$ cat src/rtl/rv32i_pkg.sv
// Shared RV32I front-end definitions: opcodes, immediate-select codes, IF/ID entry layout.
// Entry carries the illegal flag only when IF_ID_ILLEGAL_CHECK_EN is defined.
package rv32i_pkg;

  localparam logic [6:0] OP_LUI    = 7'b0110111;
  localparam logic [6:0] OP_AUIPC  = 7'b0010111;
  localparam logic [6:0] OP_JAL    = 7'b1101111;
  localparam logic [6:0] OP_JALR   = 7'b1100111;
  localparam logic [6:0] OP_BRANCH = 7'b1100011;
  localparam logic [6:0] OP_LOAD   = 7'b0000011;
  localparam logic [6:0] OP_STORE  = 7'b0100011;
  localparam logic [6:0] OP_IMM    = 7'b0010011;
  localparam logic [6:0] OP_REG    = 7'b0110011;
  localparam logic [6:0] OP_FENCE  = 7'b0001111;
  localparam logic [6:0] OP_SYSTEM = 7'b1110011;

  localparam logic [31:0] RESET_INSTR = 32'h0000_0013;

  typedef enum logic [2:0] {
    IMM_S = 3'b000,
    IMM_I = 3'b001,
    IMM_J = 3'b010,
    IMM_B = 3'b011,
    IMM_U = 3'b100
  } imm_sel_t;

  typedef enum logic [1:0] {StEmpty, StOne, StFull} stage_state_t;

  typedef struct packed {
    logic [31:0] instr;
    logic [31:0] pc;
    imm_sel_t    imm_sel;
`ifdef IF_ID_ILLEGAL_CHECK_EN
    logic        illegal;
`endif
  } entry_t;

  function automatic entry_t reset_entry();
    entry_t e;
    e         = '0;
    e.instr   = RESET_INSTR;
    e.imm_sel = IMM_I;
    return e;
  endfunction

endpackage

$ cat src/rtl/imm_sel_decode.sv
// Combinational opcode classifier: immediate-select code and, with
// IF_ID_ILLEGAL_CHECK_EN defined, an illegal-opcode flag.
module imm_sel_decode
  import rv32i_pkg::*;
(
  input  logic [6:0] opcode,
  output imm_sel_t   imm_sel
`ifdef IF_ID_ILLEGAL_CHECK_EN
  ,
  output logic       illegal
`endif
);

  always_comb begin
    imm_sel = IMM_I;
    case (opcode)
      OP_STORE:        imm_sel = IMM_S;
      OP_JAL:          imm_sel = IMM_J;
      OP_BRANCH:       imm_sel = IMM_B;
      OP_LUI, OP_AUIPC: imm_sel = IMM_U;
      default:         imm_sel = IMM_I;
    endcase
  end

`ifdef IF_ID_ILLEGAL_CHECK_EN
  // Every listed opcode ends in 2'b11, so compressed encodings fall to default.
  always_comb begin
    illegal = 1'b1;
    case (opcode)
      OP_REG, OP_IMM, OP_LOAD, OP_STORE, OP_BRANCH, OP_JAL, OP_JALR,
      OP_LUI, OP_AUIPC, OP_FENCE, OP_SYSTEM: illegal = 1'b0;
      default:                               illegal = 1'b1;
    endcase
  end
`endif

endmodule

$ cat src/rtl/if_id_stage.sv
// IF/ID pipeline stage: two-entry skid buffer with capture-time imm_sel decode.
// Optional illegal-opcode flag enabled by defining IF_ID_ILLEGAL_CHECK_EN.
module if_id_stage
  import rv32i_pkg::*;
(
  input  logic        clk,
  input  logic        rst_n,
  input  logic        in_valid,
  output logic        in_ready,
  input  logic [31:0] in_instr,
  input  logic [31:0] in_pc,
  input  logic        flush,
  output logic        out_valid,
  input  logic        out_ready,
  output logic [31:0] out_instr,
  output logic [31:0] out_pc,
  output logic [2:0]  out_imm_sel,
  output logic        out_illegal
);

  stage_state_t state_q, state_d;
  entry_t       head_q, head_d, skid_q, skid_d, in_entry;
  imm_sel_t     in_imm_sel;
  logic         push, pop;

`ifdef IF_ID_ILLEGAL_CHECK_EN
  logic in_illegal;

  imm_sel_decode u_decode (
    .opcode  (in_instr[6:0]),
    .imm_sel (in_imm_sel),
    .illegal (in_illegal)
  );
`else
  imm_sel_decode u_decode (
    .opcode  (in_instr[6:0]),
    .imm_sel (in_imm_sel)
  );
`endif

  always_comb begin
    in_entry         = reset_entry();
    in_entry.instr   = in_instr;
    in_entry.pc      = in_pc;
    in_entry.imm_sel = in_imm_sel;
`ifdef IF_ID_ILLEGAL_CHECK_EN
    in_entry.illegal = in_illegal;
`endif
  end

  // Handshake flags depend on registered state only.
  assign in_ready  = (state_q != StFull);
  assign out_valid = (state_q != StEmpty);
  assign push      = in_valid & in_ready;
  assign pop       = out_valid & out_ready;

  always_comb begin
    state_d = state_q;
    head_d  = head_q;
    skid_d  = skid_q;
    if (flush) begin
      state_d = StEmpty;
      head_d  = reset_entry();
    end else begin
      unique case (state_q)
        StEmpty: begin
          if (push) begin
            head_d  = in_entry;
            state_d = StOne;
          end
        end
        StOne: begin
          if (push && pop) begin
            head_d = in_entry;
          end else if (push) begin
            skid_d  = in_entry;
            state_d = StFull;
          end else if (pop) begin
            state_d = StEmpty;
          end
        end
        StFull: begin
          if (pop) begin
            head_d  = skid_q;
            state_d = StOne;
          end
        end
        default: state_d = StEmpty;
      endcase
    end
  end

  always_ff @(posedge clk) begin
    if (!rst_n) begin
      state_q <= StEmpty;
      head_q  <= reset_entry();
      skid_q  <= reset_entry();
    end else begin
      state_q <= state_d;
      head_q  <= head_d;
      skid_q  <= skid_d;
    end
  end

  assign out_instr   = head_q.instr;
  assign out_pc      = head_q.pc;
  assign out_imm_sel = head_q.imm_sel;
`ifdef IF_ID_ILLEGAL_CHECK_EN
  assign out_illegal = head_q.illegal;
`else
  assign out_illegal = 1'b0;
`endif

endmodule

$ cat config.mk
export PLATFORM = ihp-sg13g2
export DESIGN_NAME = if_id_stage
export DESIGN_NICKNAME = d
export VERILOG_FILES = /design/src/rtl/rv32i_pkg.sv /design/src/rtl/imm_sel_decode.sv /design/src/rtl/if_id_stage.sv
export SDC_FILE = /design/constraint.sdc
export NUM_CORES = 1
export LEC_CHECK = 0
export ABC_CLOCK_PERIOD_IN_PS = 1400
export BUFFER_PORTS_ARGS = -buffer_cell sg13g2_buf_2
export CELL_PAD_IN_SITES_DETAIL_PLACEMENT = 0
export CELL_PAD_IN_SITES_GLOBAL_PLACEMENT = 1
export CORE_ASPECT_RATIO = 1.5
export CORE_MARGIN = 17
export CORE_UTILIZATION = 45
export CTS_CLUSTER_DIAMETER = 80
export DETAILED_ROUTE_END_ITERATION = 6
export PLACE_DENSITY_LB_ADDON = 0.1
export SLEW_MARGIN = 20
export SYNTH_ARGS = -nofsm -noshare
export SYNTH_HDL_FRONTEND = slang
export SYNTH_HIERARCHICAL = 1
export SYNTH_SLANG_ARGS = --single-unit
export TNS_END_PERCENT = 20
$ cat constraint.sdc
create_clock -name clk -period 1.4 [get_ports clk]
set_clock_uncertainty 0.2 [all_clocks]
set_input_delay 0.28 -clock clk [delete_from_list [all_inputs] [get_ports clk]]
set_output_delay 0.28 -clock clk [all_outputs]
set_load 0.03 [all_outputs]
-- Word-level counts from Yosys, hierarchy flattened
Cells that the tools add are included.
- equality and inequality tests: 13
- mux-type cells: 11
- bitwise operators: 5
- reductions and logical operators: 9
- operators by type and width (cell ; count):
    $mux 67 ; 3
    $pmux 67 s3 ; 1
    $eq 7x6->1 const B ; 2
    $eq 7x7->1 const B ; 2
    $pmux 3 s4 ; 1
    $reduce_and 4->1 ; 3
    $mux 2 ; 5
    $ne 2x2->1 const B ; 5
    $eq 7x5->1 const B ; 1
    $pmux 2 s3 ; 1
    $reduce_or 2->1 ; 2
    $ne 3x3->1 const B ; 1
    $not 1->1 ; 3
    $reduce_bool 3->1 ; 1
    $and 1x1->1 ; 2
    $eq 2x1->1 const B ; 1
    $eq 2x2->1 const B ; 1
    $logic_not 2->1 ; 1
    $reduce_bool 2->1 ; 1
    $logic_and 1x1->1 ; 1
- bits in registers: 136
- input bits: 69
- output and inout port bits: 70
- logic and storage cells: 45

-- Logic depth before layout (Yosys ltp)
Gate-level depths: netlist of run 1.
- word-level depth: 6
- mapped depth: 8
- gate-level depth less buffers: 6

-- Cells and area by module
Netlist of run 1, hierarchy kept.
- modules (own cells, without submodules) (module ; times used ; cells an instance ; area each (um^2) ; sequential area each (um^2)):
    if_id_stage ; 1 ; 617 ; 12419.5 ; 6662.5
    imm_sel_decode ; 1 ; 12 ; 128.8 ; 0.0

-- Worst setup path before layout of run 1
OpenSTA, ideal clock, no wires.
- path type: input-to-reg
- start: in out_ready
- end: reg skid_q[1] (netlist bit)
- library setup time: 0.117 ns
- arrival time: 1.013 ns
- required time: 1.083 ns
- slack: 0.070 ns
- cell stages on the path: 7
- path buffers: 3
- path through: buf_8 -> nand2b_2 -> nor3_2 -> buf_8 -> buf_16 -> mux2_1 -> and2_1
- longest elaborated chain between the ends: 4
- RTL lines (element ; line ; text):
    from (decl) ; if_id_stage.sv:14 ; input logic out_ready,
    $and 1x1->1 ; if_id_stage.sv:55 ; assign pop = out_valid & out_ready;
    $logic_and 1x1->1 ; if_id_stage.sv:73 ; if (push && pop) begin
    $not 1->1 (no source line) ; - ;
    $reduce_and 4->1 (no source line) ; - ;
    to (signal assigned) ; if_id_stage.sv:97 ; skid_q <= reset_entry();
    to (signal assigned) ; if_id_stage.sv:101 ; skid_q <= skid_d;
    to (decl) ; if_id_stage.sv:22 ; entry_t head_q, head_d, skid_q, skid_d, in_entry;
No other way between the ends.
A chain may end at the register's enable or synchronous reset.

-- Final worst setup path of run 1
- start: reg state_q[0]
- end: out in_ready
- longest elaborated chain between the ends: 1
- RTL lines (element ; line ; text):
    from (decl) ; if_id_stage.sv:21 ; stage_state_t state_q, state_d;
    from (signal assigned) ; if_id_stage.sv:95 ; state_q <= StEmpty;
    from (signal assigned) ; if_id_stage.sv:99 ; state_q <= state_d;
    $ne 2x2->1 ; if_id_stage.sv:52 ; assign in_ready = (state_q != StFull);
    to (decl) ; if_id_stage.sv:9 ; output logic in_ready,
No other way between the ends.

==> run_summary.xml, run 1 <==
<?xml version="1.0" encoding="UTF-8"?>
<metrics>
  <group name="detailed_routing">
    <metric name="vias_per_cell" unit="">4.91</metric>
    <metric name="ant_nets" unit="">0</metric>
    <metric name="drt_drc_violations_left" unit="">0</metric>
    <metric name="routed-via-count" unit="">5282</metric>
    <metric name="drt_iter0_markers" unit="">209</metric>
    <metric name="routedWlPerCell" unit="um">23.0</metric>
    <metric name="detail_route.first_pass.iterations" unit="">4</metric>
    <metric name="drt_wl_total" unit="mm">24.7</metric>
  </group>
  <group name="power_and_ir_drop">
    <metric name="cellPowerDensity" unit="nW/um^2">616</metric>
    <metric name="switchingPower" unit="mW">1.85</metric>
    <metric name="p_int" unit="mW">9.17</metric>
    <metric name="switching_share_of_power" unit="">0.168</metric>
    <metric name="share_seq_of_total_power" unit="">0.490</metric>
    <metric name="share_comb_of_total_power" unit="">0.074</metric>
    <metric name="max-vdd-ir-drop" unit="uV">6750</metric>
    <metric name="cellLeakagePower" unit="nW">735</metric>
    <metric name="power.share.clock" unit="">0.436</metric>
  </group>
  <group name="critical_path">
    <metric name="worst_setup_path_end_kind" unit="">primary output</metric>
    <metric name="critical_path_arrival" unit="ns">0.92</metric>
    <metric name="critPathLaunchType" unit="">register</metric>
    <metric name="worstRegToRegCells" unit="">7</metric>
    <metric name="reg2reg_slack" unit="ns">0.05</metric>
    <metric name="required" unit="ns">0.92</metric>
    <metric name="r2r_end" unit="">out_pc[29]$_SDFFE_PP0P_</metric>
    <metric name="worstReg2RegStart" unit="">state_q[0]$_SDFFE_PP0P_</metric>
    <metric name="path_class" unit="">reg2out</metric>
    <metric name="crit_path_max_fanout" unit="">4</metric>
  </group>
  <group name="global_routing">
    <metric name="metal4_usage" unit="">0.000974</metric>
    <metric name="grt_antenna_before_repair" unit="">0</metric>
    <metric name="vias_in_the_first_global_route" unit="">5955</metric>
    <metric name="track_usage" unit="">0.0832</metric>
    <metric name="grt_start_max_net_pins" unit="">17</metric>
    <metric name="grt.metal2_usage" unit="">0.209</metric>
    <metric name="sum_of_overflow_across_all_layers_after_global_routing" unit="">0</metric>
    <metric name="grt_first_pass_wirelength" unit="mm">39.3</metric>
    <metric name="most_utilized_layer_in_the_global_route_result" unit="">Metal2</metric>
    <metric name="globalRoutemetal3Util" unit="">0.130</metric>
  </group>
  <group name="cells_and_area">
    <metric name="antenna_diode_count" unit="">0</metric>
    <metric name="syn_to_final_growth" unit="%">42.6</metric>
    <metric name="finalCoreUtilization" unit="">0.658</metric>
    <metric name="final_cell_count_no_fill" unit="">1076</metric>
    <metric name="n_fill_cell" unit="">1298</metric>
    <metric name="drive_above_1_share" unit="">0.233</metric>
    <metric name="final_net_count" unit="">1139</metric>
  </group>
  <group name="hold_path">
    <metric name="timing.hold.worst.start" unit="">in_instr[3]</metric>
    <metric name="worst_hold_path.num_cells" unit="">3</metric>
    <metric name="hold_path_class" unit="">in2reg</metric>
    <metric name="worstHoldEndpoint" unit="">skid_q[38]$_SDFFE_PN0P_</metric>
  </group>
  <group name="placed_design">
    <metric name="io_buffers" unit="">137</metric>
    <metric name="place_congestion" unit="">0.536</metric>
    <metric name="post-place-cells" unit="">941</metric>
    <metric name="place_hpwl" unit="mm">18.8</metric>
  </group>
  <group name="cts">
    <metric name="cts_root_buf" unit="">sg13g2_buf_8</metric>
    <metric name="clk_path_buf_depth" unit="">3</metric>
    <metric name="clk_transition_reported_paths" unit="ns">0.02</metric>
    <metric name="cts_htree_levels" unit="">5</metric>
    <metric name="tritoncts_clock_tree" unit="">built</metric>
    <metric name="cts_inserted_buffers" unit="">49</metric>
    <metric name="insertion_delay" unit="ns">0.36</metric>
    <metric name="count_of_clock_tree_sinks" unit="">136</metric>
  </group>
  <group name="yosys">
    <metric name="synth.largest_area_cell" unit="">sg13g2_dfrbpq_1</metric>
    <metric name="synth_seq_cells" unit="">136</metric>
    <metric name="top_post_synthesis_cells_by_area" unit="">sg13g2_dfrbpq_1 53%, sg13g2_mux2_1 19%, sg13g2_nor2_1 7.8%</metric>
    <metric name="synth_top_cell_area_share" unit="">0.531</metric>
    <metric name="warnings_from_yosys" unit="">4</metric>
    <metric name="post_synth_inst_count" unit="">629</metric>
    <metric name="seq_area_frac_synth" unit="">0.531</metric>
    <metric name="syn_area_per_cell" unit="um^2">19.9</metric>
    <metric name="synth.distinct_cells" unit="">27</metric>
    <metric name="synthesis.area" unit="um^2">12500</metric>
  </group>
  <group name="timing">
    <metric name="max_freq" unit="MHz">715</metric>
    <metric name="post-route-period-util" unit="">0.999</metric>
    <metric name="relSlewSlack" unit="">0.922</metric>
    <metric name="fanout_violations" unit="">1</metric>
    <metric name="post-route-min-period" unit="ns">1.40</metric>
    <metric name="grt_setup_unrepaired" unit="">yes</metric>
    <metric name="final_hold_viol_count" unit="">0</metric>
    <metric name="setup_viol" unit="">0</metric>
    <metric name="slew_violations" unit="">0</metric>
    <metric name="worst-slew-pin-transition" unit="ns">0.195</metric>
  </group>
  <group name="die">
    <metric name="die_height" unit="um">239</metric>
    <metric name="io_pins" unit="">139</metric>
    <metric name="floorplan.tapcells" unit="">0</metric>
    <metric name="fp.dieW" unit="um">170</metric>
    <metric name="design.core.area" unit="um^2">27200</metric>
    <metric name="std_cell_rows" unit="">53</metric>
    <metric name="starting_density" unit="">0.461</metric>
    <metric name="die_area" unit="um^2">40600</metric>
  </group>
  <group name="run">
    <metric name="drv_cap" unit="">0</metric>
  </group>
  <group name="status">
    <metric name="violations" unit="">fanout limit</metric>
    <metric name="status" unit="">complete, but fails checks</metric>
  </group>
</metrics>
[how the worst max path moves through the flow]
stage / startpoint / end / depth (start not counted)
final: state_q[0]$_SDFFE_PP0P_ / in_ready / 4
after detailed placement: out_ready / out_pc[23]$_SDFFE_PP0P_ / 8
after global routing: state_q[0]$_SDFFE_PP0P_ / in_ready / 4
after CTS: state_q[0]$_SDFFE_PP0P_ / in_ready / 4
after global placement: out_ready / out_pc[12]$_SDFFE_PP0P_ / 8
after floorplan: out_ready / skid_q[1]$_SDFFE_PN0P_ / 7
[state kept, by name, summed over array words and instances (netlist names)]
name / cells
out_imm_sel: 3
skid_q: 67
state_q: 2
out_pc: 32
out_instr: 32
[repair_timing]
item | CTS | global route
endpoints found under the setup margin | 4 | 81
pin swaps | 0 | 1
hold buffers | 62 | 0
resized for setup | 8 | 15
setup buffers | 2 | 14
hold endpoints to repair | 77 | 0
[synth_stat cells]
library cell       n
sg13g2_nand3_1     5
sg13g2_nor3_1     59
sg13g2_nor4_2      1
sg13g2_nor3_2      6
sg13g2_or2_1       3
sg13g2_nand2b_2    2
sg13g2_buf_1      16
sg13g2_nand3b_1    1
sg13g2_buf_16      7
sg13g2_buf_8      13
sg13g2_dfrbpq_1  136
sg13g2_nor2_1    134
sg13g2_o21ai_1     7
sg13g2_nand2_2     1
sg13g2_a22oi_1     1
sg13g2_and2_1     63
sg13g2_tielo       1
sg13g2_nor2b_1     4
sg13g2_nand2_1     6
sg13g2_nand2b_1   10
sg13g2_buf_4       1
sg13g2_a21oi_1     4
sg13g2_and4_1      1
sg13g2_tiehi       1
sg13g2_mux2_1    130
sg13g2_buf_2      14
sg13g2_inv_1       2
[worst max-delay path: stages (launching register included)]
cell and delay, ns:
sg13g2_dfrbpq_2 0.19, sg13g2_nand2b_2 0.13, sg13g2_buf_8 0.10, sg13g2_buf_16 0.07
sg13g2_buf_16 0.07
[cells in the final DEF, fill, tap and decap left out, drive strengths merged, types with 7 or more instances in the layout]
master       count
buf            293
tiehi          136
dfrbpq         136
nor2           134
mux2           130
nor3            65
and2            63
dlygate4sd3     62
nand2b          12
inv             10
o21ai            7
nand2            7
[layout make-up]
cell class,count,area (um^2),share of cell area
repair buffers,306,3700,0.206
multi-input cells,438,4980,0.278
clock inverters,8,43.5,0.00243
tie cells,137,994,0.0555
clock buffers,49,1500,0.0840
flip-flops and latches,136,6670,0.372
inverters,2,10.9,0.000608
[power groups by stage]
| stage | Clock (mW) | Combinational [mW] | Sequential (mW) |
|---|---|---|---|
| finish | 4.81 | 0.818 | 5.39 |
| global route | 5.08 | 0.898 | 5.40 |
| CTS | 4.88 | 0.796 | 5.39 |
| detailed placement | 0 | 0.683 | 5.44 |
| global placement | 0 | 0.676 | 5.43 |
| floorplan | 0 | 0.358 | 5.50 |
[cells by family after synthesis]
family	count (synthesis)	share of synthesized area
flops	136	0.531
mux	130	0.188
compound gates	12	0.00882
buf+inv	53	0.0711
other cells	2	0.00116
simple gates	296	0.200
[stage by stage]
| stage | setup WS, ns | TNS, ns | hold WS [ns] | instance area [um^2] | power [mW] |
|---|---|---|---|---|---|
| floorplan | 0.0698 | 0 | 0.0944 | 13500 | 5.86 |
| global placement | -0.0527 | -2.75 | 0.101 | 15100 | 6.11 |
| detailed placement | -0.0792 | -3.77 | 0.102 | 15100 | 6.12 |
| CTS | -0.0482 | -0.0778 | 0.000655 | 17700 | 11.1 |
| global route | -0.0449 | -0.218 | 0.00312 | 17900 | 11.4 |
| finish | 0.00192 | 0 | 0.0189 | 17900 | 11.0 |
[routing by layer]
metal / routed length, um / part of all wire / vias to the layer above
Metal5: 3 / 0.00012 / -
Metal4: 268 / 0.011 / 2
Metal3: 10500 / 0.43 / 35
Metal2: 13900 / 0.56 / 2278
Metal1: - / - / 2967
Power figures use the tool's default switching activity.
==> run 2, diff against run 1 <==
Settings changed: CAP_MARGIN from default to 10, PLACE_DENSITY from default to 0.88, PLACE_DENSITY_LB_ADDON 0.1 to default.
==> run_summary.xml, run 2 (synthesis results as in run 1) <==
<?xml version="1.0" encoding="UTF-8"?>
<metrics>
  <group name="status">
    <metric name="status" unit="">complete, but fails checks</metric>
    <metric name="violations" unit="">fanout limit</metric>
  </group>
  <group name="power_and_ir_drop">
    <metric name="power.share.clock" unit="">0.437</metric>
    <metric name="cellLeakagePower" unit="nW">731</metric>
    <metric name="share_comb_of_total_power" unit="">0.075</metric>
    <metric name="cellPowerDensity" unit="nW/um^2">617</metric>
    <metric name="share_seq_of_total_power" unit="">0.487</metric>
    <metric name="switchingPower" unit="mW">1.88</metric>
    <metric name="p_int" unit="mW">9.18</metric>
    <metric name="switching_share_of_power" unit="">0.170</metric>
    <metric name="max-vdd-ir-drop" unit="uV">19100</metric>
  </group>
  <group name="global_routing">
    <metric name="vias_in_the_first_global_route" unit="">5874</metric>
    <metric name="sum_of_overflow_across_all_layers_after_global_routing" unit="">0</metric>
    <metric name="grt_antenna_before_repair" unit="">0</metric>
    <metric name="grt_start_max_net_pins" unit="">17</metric>
    <metric name="grt_first_pass_wirelength" unit="mm">38.5</metric>
    <metric name="track_usage" unit="">0.0819</metric>
  </group>
  <group name="cts">
    <metric name="clk_path_buf_depth" unit="">3</metric>
    <metric name="tritoncts_clock_tree" unit="">built</metric>
    <metric name="cts_htree_levels" unit="">5</metric>
    <metric name="count_of_clock_tree_sinks" unit="">136</metric>
    <metric name="insertion_delay" unit="ns">0.37</metric>
    <metric name="cts_inserted_buffers" unit="">49</metric>
    <metric name="cts_root_buf" unit="">sg13g2_buf_8</metric>
    <metric name="clk_transition_reported_paths" unit="ns">0.03</metric>
  </group>
  <group name="critical_path">
    <metric name="worstReg2RegStart" unit="">state_q[0]$_SDFFE_PP0P_</metric>
    <metric name="r2r_end" unit="">out_pc[29]$_SDFFE_PP0P_</metric>
    <metric name="critPathLaunchType" unit="">register</metric>
    <metric name="critical_path_arrival" unit="ns">0.90</metric>
    <metric name="path_class" unit="">reg2out</metric>
    <metric name="worstRegToRegCells" unit="">7</metric>
    <metric name="required" unit="ns">0.92</metric>
    <metric name="reg2reg_slack" unit="ns">0.03</metric>
    <metric name="worst_setup_path_end_kind" unit="">primary output</metric>
    <metric name="crit_path_max_fanout" unit="">2</metric>
  </group>
  <group name="placed_design">
    <metric name="place_congestion" unit="">0.522</metric>
    <metric name="post-place-cells" unit="">940</metric>
    <metric name="place_hpwl" unit="mm">18.1</metric>
    <metric name="io_buffers" unit="">137</metric>
  </group>
  <group name="timing">
    <metric name="relSlewSlack" unit="">0.917</metric>
    <metric name="slew_violations" unit="">0</metric>
    <metric name="post-route-period-util" unit="">0.985</metric>
    <metric name="max_freq" unit="MHz">725</metric>
    <metric name="setup_total_negative_slack" unit="ns">0</metric>
    <metric name="post-route-min-period" unit="ns">1.38</metric>
    <metric name="worst-slew-pin-transition" unit="ns">0.209</metric>
    <metric name="grt_setup_unrepaired" unit="">yes</metric>
    <metric name="fanout_violations" unit="">1</metric>
    <metric name="setup_viol" unit="">0</metric>
    <metric name="final_hold_viol_count" unit="">0</metric>
  </group>
  <group name="die">
    <metric name="io_pins" unit="">139</metric>
    <metric name="floorplan.tapcells" unit="">0</metric>
    <metric name="die_height" unit="um">239</metric>
    <metric name="fp.dieW" unit="um">170</metric>
    <metric name="starting_density" unit="">0.461</metric>
    <metric name="die_area" unit="um^2">40600</metric>
    <metric name="design.core.area" unit="um^2">27200</metric>
    <metric name="std_cell_rows" unit="">53</metric>
  </group>
  <group name="cells_and_area">
    <metric name="largest-register" unit="">skid_q</metric>
    <metric name="commonest_non_fill_non_tap_cell_in_the_layout" unit="">sg13g2_buf_2</metric>
    <metric name="drive_above_1_share" unit="">0.240</metric>
    <metric name="layout.cells.most_common_list" unit="">152 x sg13g2_buf_2, 136 x sg13g2_tiehi, 134 x sg13g2_nor2_1, 134 x sg13g2_dfrbpq_1, 130 x sg13g2_mux2_1</metric>
    <metric name="antenna_diode_count" unit="">0</metric>
    <metric name="final_net_count" unit="">1133</metric>
    <metric name="final_cell_count_no_fill" unit="">1070</metric>
    <metric name="flip_flop_count_of_the_largest_register_after_layout" unit="">67</metric>
    <metric name="syn_to_final_growth" unit="%">42.9</metric>
  </group>
  <group name="detailed_routing">
    <metric name="detail_route.first_pass.iterations" unit="">4</metric>
    <metric name="routedWlPerCell" unit="um">23.0</metric>
    <metric name="routed-via-count" unit="">5289</metric>
    <metric name="vias_per_cell" unit="">4.94</metric>
    <metric name="drt_iter0_markers" unit="">200</metric>
    <metric name="ant_nets" unit="">0</metric>
    <metric name="drt_drc_violations_left" unit="">0</metric>
    <metric name="drt_wl_total" unit="mm">24.6</metric>
  </group>
  <group name="run">
    <metric name="drv_cap" unit="">0</metric>
  </group>
  <group name="hold_path">
    <metric name="worst_hold_path.num_cells" unit="">3</metric>
    <metric name="timing.hold.worst.start" unit="">in_pc[12]</metric>
    <metric name="hold_path_class" unit="">in2reg</metric>
    <metric name="worstHoldEndpoint" unit="">skid_q[15]$_SDFFE_PN0P_</metric>
  </group>
</metrics>
## run 2: changes by cell type in the layout (fill, tap and decap cells not counted)
cell and change:
sg13g2_buf_8 +7, sg13g2_dlygate4sd3_1 +5, sg13g2_nor3_2 +5, sg13g2_buf_2 +2, sg13g2_buf_16 -2, sg13g2_nor3_1 -5, sg13g2_buf_1 -12, sg13g2_buf_4 -6
## run 2: repair_timing
item / 4_1_cts / 5_1_grt
hold endpoints to repair: 75 / 10
hold buffers: 61 / 6
resized for setup: 19 / 19
pin swaps: 1 / 2
setup buffers: 7 / 1
setup endpoints to repair: 1 / 80
## run 2: metal layers
layer	wire length (um)	GRT usage
Metal2	13300	0.200
Metal3	10900	0.133
Metal4	356	0
Metal5	0	0
## run 2: cell type report
| cell class | instances | area [um^2] |
|---|---|---|
| Fill cell | 1300 | 9280 |
| Sequential cell | 136 | 6670 |
| Multi-Input combinational cell | 438 | 5020 |
| Timing Repair Buffer | 300 | 3700 |
| Clock buffer | 49 | 1500 |
| Tie cell | 137 | 994 |
| Clock inverter | 8 | 43.5 |
| Inverter | 2 | 10.9 |
## run 2: worst max path at each step
stage / from / end / cells past startpoint
global route: state_q[1]$_SDFFE_PP0P_ / in_ready / 4
detailed placement: out_ready / skid_q[26]$_SDFFE_PN0P_ / 7
global placement: out_ready / skid_q[26]$_SDFFE_PN0P_ / 7
CTS: state_q[0]$_SDFFE_PP0P_ / in_ready / 4
finish: state_q[0]$_SDFFE_PP0P_ / in_ready / 4
floorplan: out_ready / skid_q[1]$_SDFFE_PN0P_ / 7
## run 2: power by group through the flow
stage	Combinational, mW	Sequential, mW	Clock, mW
after floorplan	0.358	5.50	0
after CTS	0.809	5.39	4.90
after global routing	0.911	5.40	5.11
final	0.834	5.39	4.84
after detailed placement	0.691	5.43	0
after global placement	0.687	5.43	0
## run 2: worst max-delay path, stage by stage, from the launching register on
cell and delay [ns]:
sg13g2_dfrbpq_2 0.18, sg13g2_nand2b_2 0.12, sg13g2_buf_8 0.09, sg13g2_buf_16 0.07
sg13g2_buf_16 0.07
## run 2: through the flow
step / setup WS [ns] / power (mW) / util / instance area (um^2) / hold slack (ns)
after global routing: -0.0550 / 11.4 / 0.659 / 17900 / 0.000998
after floorplan: 0.0698 / 5.86 / - / 13500 / 0.0944
after detailed placement: -0.0894 / 6.13 / 0.551 / 15000 / 0.103
after global placement: -0.0854 / 6.12 / 0.551 / 15000 / 0.100
final: 0.0204 / 11.1 / 0.659 / 17900 / 0.0319
after CTS: -0.0392 / 11.1 / 0.652 / 17700 / 0.00222
==> run 3, diff against run 2 <==
Settings changed: RECOVER_POWER from default to 25.
==> run_summary.xml, run 3 (synthesis results as in run 1) <==
<?xml version="1.0" encoding="UTF-8"?>
<metrics>
  <group name="status">
    <metric name="status" unit="">complete, but fails checks</metric>
    <metric name="violations" unit="">fanout limit, setup timing</metric>
  </group>
  <group name="critical_path">
    <metric name="required" unit="ns">1.46</metric>
    <metric name="worst_setup_path_end_kind" unit="">register</metric>
    <metric name="worstPathCellList" unit="">dlygate4sd3_1, buf_2, nor3_1, buf_8, buf_8, buf_4, mux2_1, and2_1</metric>
    <metric name="r2r_end" unit="">skid_q[40]$_SDFFE_PN0P_</metric>
    <metric name="critPathLaunchType" unit="">input pin</metric>
    <metric name="worstReg2RegStart" unit="">state_q[0]$_SDFFE_PP0P_</metric>
    <metric name="critical_path_buf_inv_count" unit="">5</metric>
    <metric name="path_class" unit="">in2reg</metric>
    <metric name="crit_path_max_fanout" unit="">7</metric>
    <metric name="critical-path-slowest-cell" unit="">sg13g2_dlygate4sd3_1</metric>
    <metric name="worstRegToRegCells" unit="">8</metric>
    <metric name="critical_path_arrival" unit="ns">1.48</metric>
    <metric name="crit_path_frequent_cell" unit="">sg13g2_buf_8</metric>
    <metric name="reg2reg_slack" unit="ns">0.02</metric>
    <metric name="critical-path-top-delay-family" unit="">buffers and inverters</metric>
    <metric name="slowest_delay" unit="ns">0.36</metric>
  </group>
  <group name="detailed_routing">
    <metric name="routed-via-count" unit="">5307</metric>
    <metric name="vias_per_cell" unit="">4.96</metric>
    <metric name="ant_nets" unit="">0</metric>
    <metric name="drt_iter0_markers" unit="">224</metric>
    <metric name="detail_route.first_pass.iterations" unit="">4</metric>
    <metric name="drt_wl_total" unit="mm">24.5</metric>
    <metric name="drt_drc_violations_left" unit="">0</metric>
    <metric name="routedWlPerCell" unit="um">22.9</metric>
  </group>
  <group name="cells_and_area">
    <metric name="commonest_non_fill_non_tap_cell_in_the_layout" unit="">sg13g2_tiehi</metric>
    <metric name="final_net_count" unit="">1133</metric>
    <metric name="layout.cells.most_common_list" unit="">136 x sg13g2_tiehi, 134 x sg13g2_nor2_1, 134 x sg13g2_dfrbpq_1</metric>
    <metric name="syn_to_final_growth" unit="%">42.3</metric>
    <metric name="largest-register" unit="">skid_q</metric>
    <metric name="flip_flop_count_of_the_largest_register_after_layout" unit="">67</metric>
    <metric name="area_of_all_placed_cells_without_fillers" unit="um^2">17900</metric>
    <metric name="drive_above_1_share" unit="">0.200</metric>
    <metric name="antenna_diode_count" unit="">0</metric>
    <metric name="finalCoreUtilization" unit="">0.656</metric>
  </group>
  <group name="die">
    <metric name="starting_density" unit="">0.461</metric>
    <metric name="die_area" unit="um^2">40600</metric>
    <metric name="std_cell_rows" unit="">53</metric>
    <metric name="design.core.area" unit="um^2">27200</metric>
    <metric name="floorplan.tapcells" unit="">0</metric>
    <metric name="die_height" unit="um">239</metric>
    <metric name="io_pins" unit="">139</metric>
    <metric name="fp.dieW" unit="um">170</metric>
  </group>
  <group name="timing">
    <metric name="finalHoldWorstSlack" unit="ns">0.0307</metric>
    <metric name="relSlewSlack" unit="">0.916</metric>
    <metric name="grt_setup_unrepaired" unit="">yes</metric>
    <metric name="setup_viol" unit="">23</metric>
    <metric name="post-route-min-period" unit="ns">1.42</metric>
    <metric name="slew_violations" unit="">0</metric>
    <metric name="setup_slack" unit="ns">-0.0205</metric>
    <metric name="worst-slew-pin-transition" unit="ns">0.210</metric>
    <metric name="fanout_violations" unit="">1</metric>
    <metric name="max_freq" unit="MHz">704</metric>
    <metric name="final_hold_viol_count" unit="">0</metric>
    <metric name="post-route-period-util" unit="">1.01</metric>
  </group>
  <group name="cts">
    <metric name="tritoncts_clock_tree" unit="">built</metric>
    <metric name="cts_htree_levels" unit="">5</metric>
    <metric name="count_of_clock_tree_sinks" unit="">136</metric>
    <metric name="clk_path_buf_depth" unit="">3</metric>
    <metric name="cts_inserted_buffers" unit="">49</metric>
    <metric name="insertion_delay" unit="ns">0.37</metric>
    <metric name="clk_transition_reported_paths" unit="ns">0.03</metric>
    <metric name="cts_root_buf" unit="">sg13g2_buf_8</metric>
  </group>
  <group name="global_routing">
    <metric name="grt_start_max_net_pins" unit="">17</metric>
    <metric name="track_usage" unit="">0.0819</metric>
    <metric name="grt_first_pass_wirelength" unit="mm">38.5</metric>
    <metric name="vias_in_the_first_global_route" unit="">5874</metric>
    <metric name="sum_of_overflow_across_all_layers_after_global_routing" unit="">0</metric>
    <metric name="grt_antenna_before_repair" unit="">0</metric>
  </group>
  <group name="hold_path">
    <metric name="worstHoldEndpoint" unit="">skid_q[15]$_SDFFE_PN0P_</metric>
    <metric name="hold_path_class" unit="">in2reg</metric>
    <metric name="timing.hold.worst.start" unit="">in_pc[12]</metric>
    <metric name="worst_hold_path.num_cells" unit="">3</metric>
  </group>
  <group name="power_and_ir_drop">
    <metric name="cellPowerDensity" unit="nW/um^2">619</metric>
    <metric name="cellLeakagePower" unit="nW">730</metric>
    <metric name="max-vdd-ir-drop" unit="uV">19100</metric>
    <metric name="report.power.total" unit="mW">11.1</metric>
  </group>
  <group name="placed_design">
    <metric name="dpl_cell_area" unit="um^2">15000</metric>
    <metric name="io_buffers" unit="">137</metric>
    <metric name="place_congestion" unit="">0.522</metric>
    <metric name="dpl_worst_slack" unit="ns">-0.0894</metric>
    <metric name="place_hpwl" unit="mm">18.1</metric>
  </group>
  <group name="run">
    <metric name="drv_cap" unit="">0</metric>
  </group>
</metrics>
==> run 3: changes by cell type in the layout (fill, tap and decap cells not counted) <==
cell	delta
sg13g2_buf_1	+42
sg13g2_nor3_2	-1
sg13g2_nor3_1	+1
sg13g2_buf_2	-42
==> run 3: worst max path at each step <==
stage | start | endpoint | slack, ns | cells after the start
detailed placement | out_ready | skid_q[26]$_SDFFE_PN0P_ | -0.09 | 7
global placement | out_ready | skid_q[26]$_SDFFE_PN0P_ | -0.09 | 7
finish | flush | skid_q[40]$_SDFFE_PN0P_ | -0.02 | 8
floorplan | out_ready | skid_q[1]$_SDFFE_PN0P_ | 0.07 | 7
CTS | state_q[0]$_SDFFE_PP0P_ | in_ready | -0.04 | 4
global route | state_q[1]$_SDFFE_PP0P_ | in_ready | -0.06 | 4
==> run 3: stage by stage <==
step | setup TNS, ns | instances
2_1_floorplan | 0 | 764
3_3_place_gp | -4.24 | 940
3_5_place_dp | -4.56 | 940
4_1_cts | -0.0966 | 1065
5_1_grt | -1.04 | 1070
6_report | -0.184 | 1070
==> run 3: power by group <==
| part | total, mW | switching (mW) | internal [mW] |
|---|---|---|---|
| Clock | 4.84 | 1.44 | 3.40 |
| Combinational | 0.823 | 0.411 | 0.412 |
| Sequential | 5.39 | 0.0319 | 5.36 |
| Total | 11.1 | 1.88 | 9.17 |
==> run 3: final cells by class <==
type / count / area [um^2]
Fill cell: 1327 / 9360
Inverter: 2 / 10.9
Tie cell: 137 / 994
Multi-Input combinational cell: 438 / 5010
Clock inverter: 8 / 43.5
Sequential cell: 136 / 6670
Timing Repair Buffer: 300 / 3620
Clock buffer: 49 / 1500
==> run 3: repair_timing <==
item / in CTS / in global routing
hold buffers: 61 / 6
gates resized for setup: 19 / 19
setup endpoints to repair: 1 / 80
pin swaps: 1 / 2
hold endpoints to repair: 75 / 10
setup buffers: 7 / 1
==> run 3: metal layers <==
metal,routed length [um],part of all wire,GRT usage,up-vias
Metal5,9,0.00037,0,-
Metal1,-,-,-,2948
Metal4,338,0.014,0,2
Metal2,13300,0.54,0.200,2304
Metal3,10900,0.44,0.133,53
==> run 3: worst min-delay path: stages <==
cell           delay (ns)
sg13g2_buf_2         0.07
sg13g2_mux2_1        0.13
sg13g2_and2_1        0.08
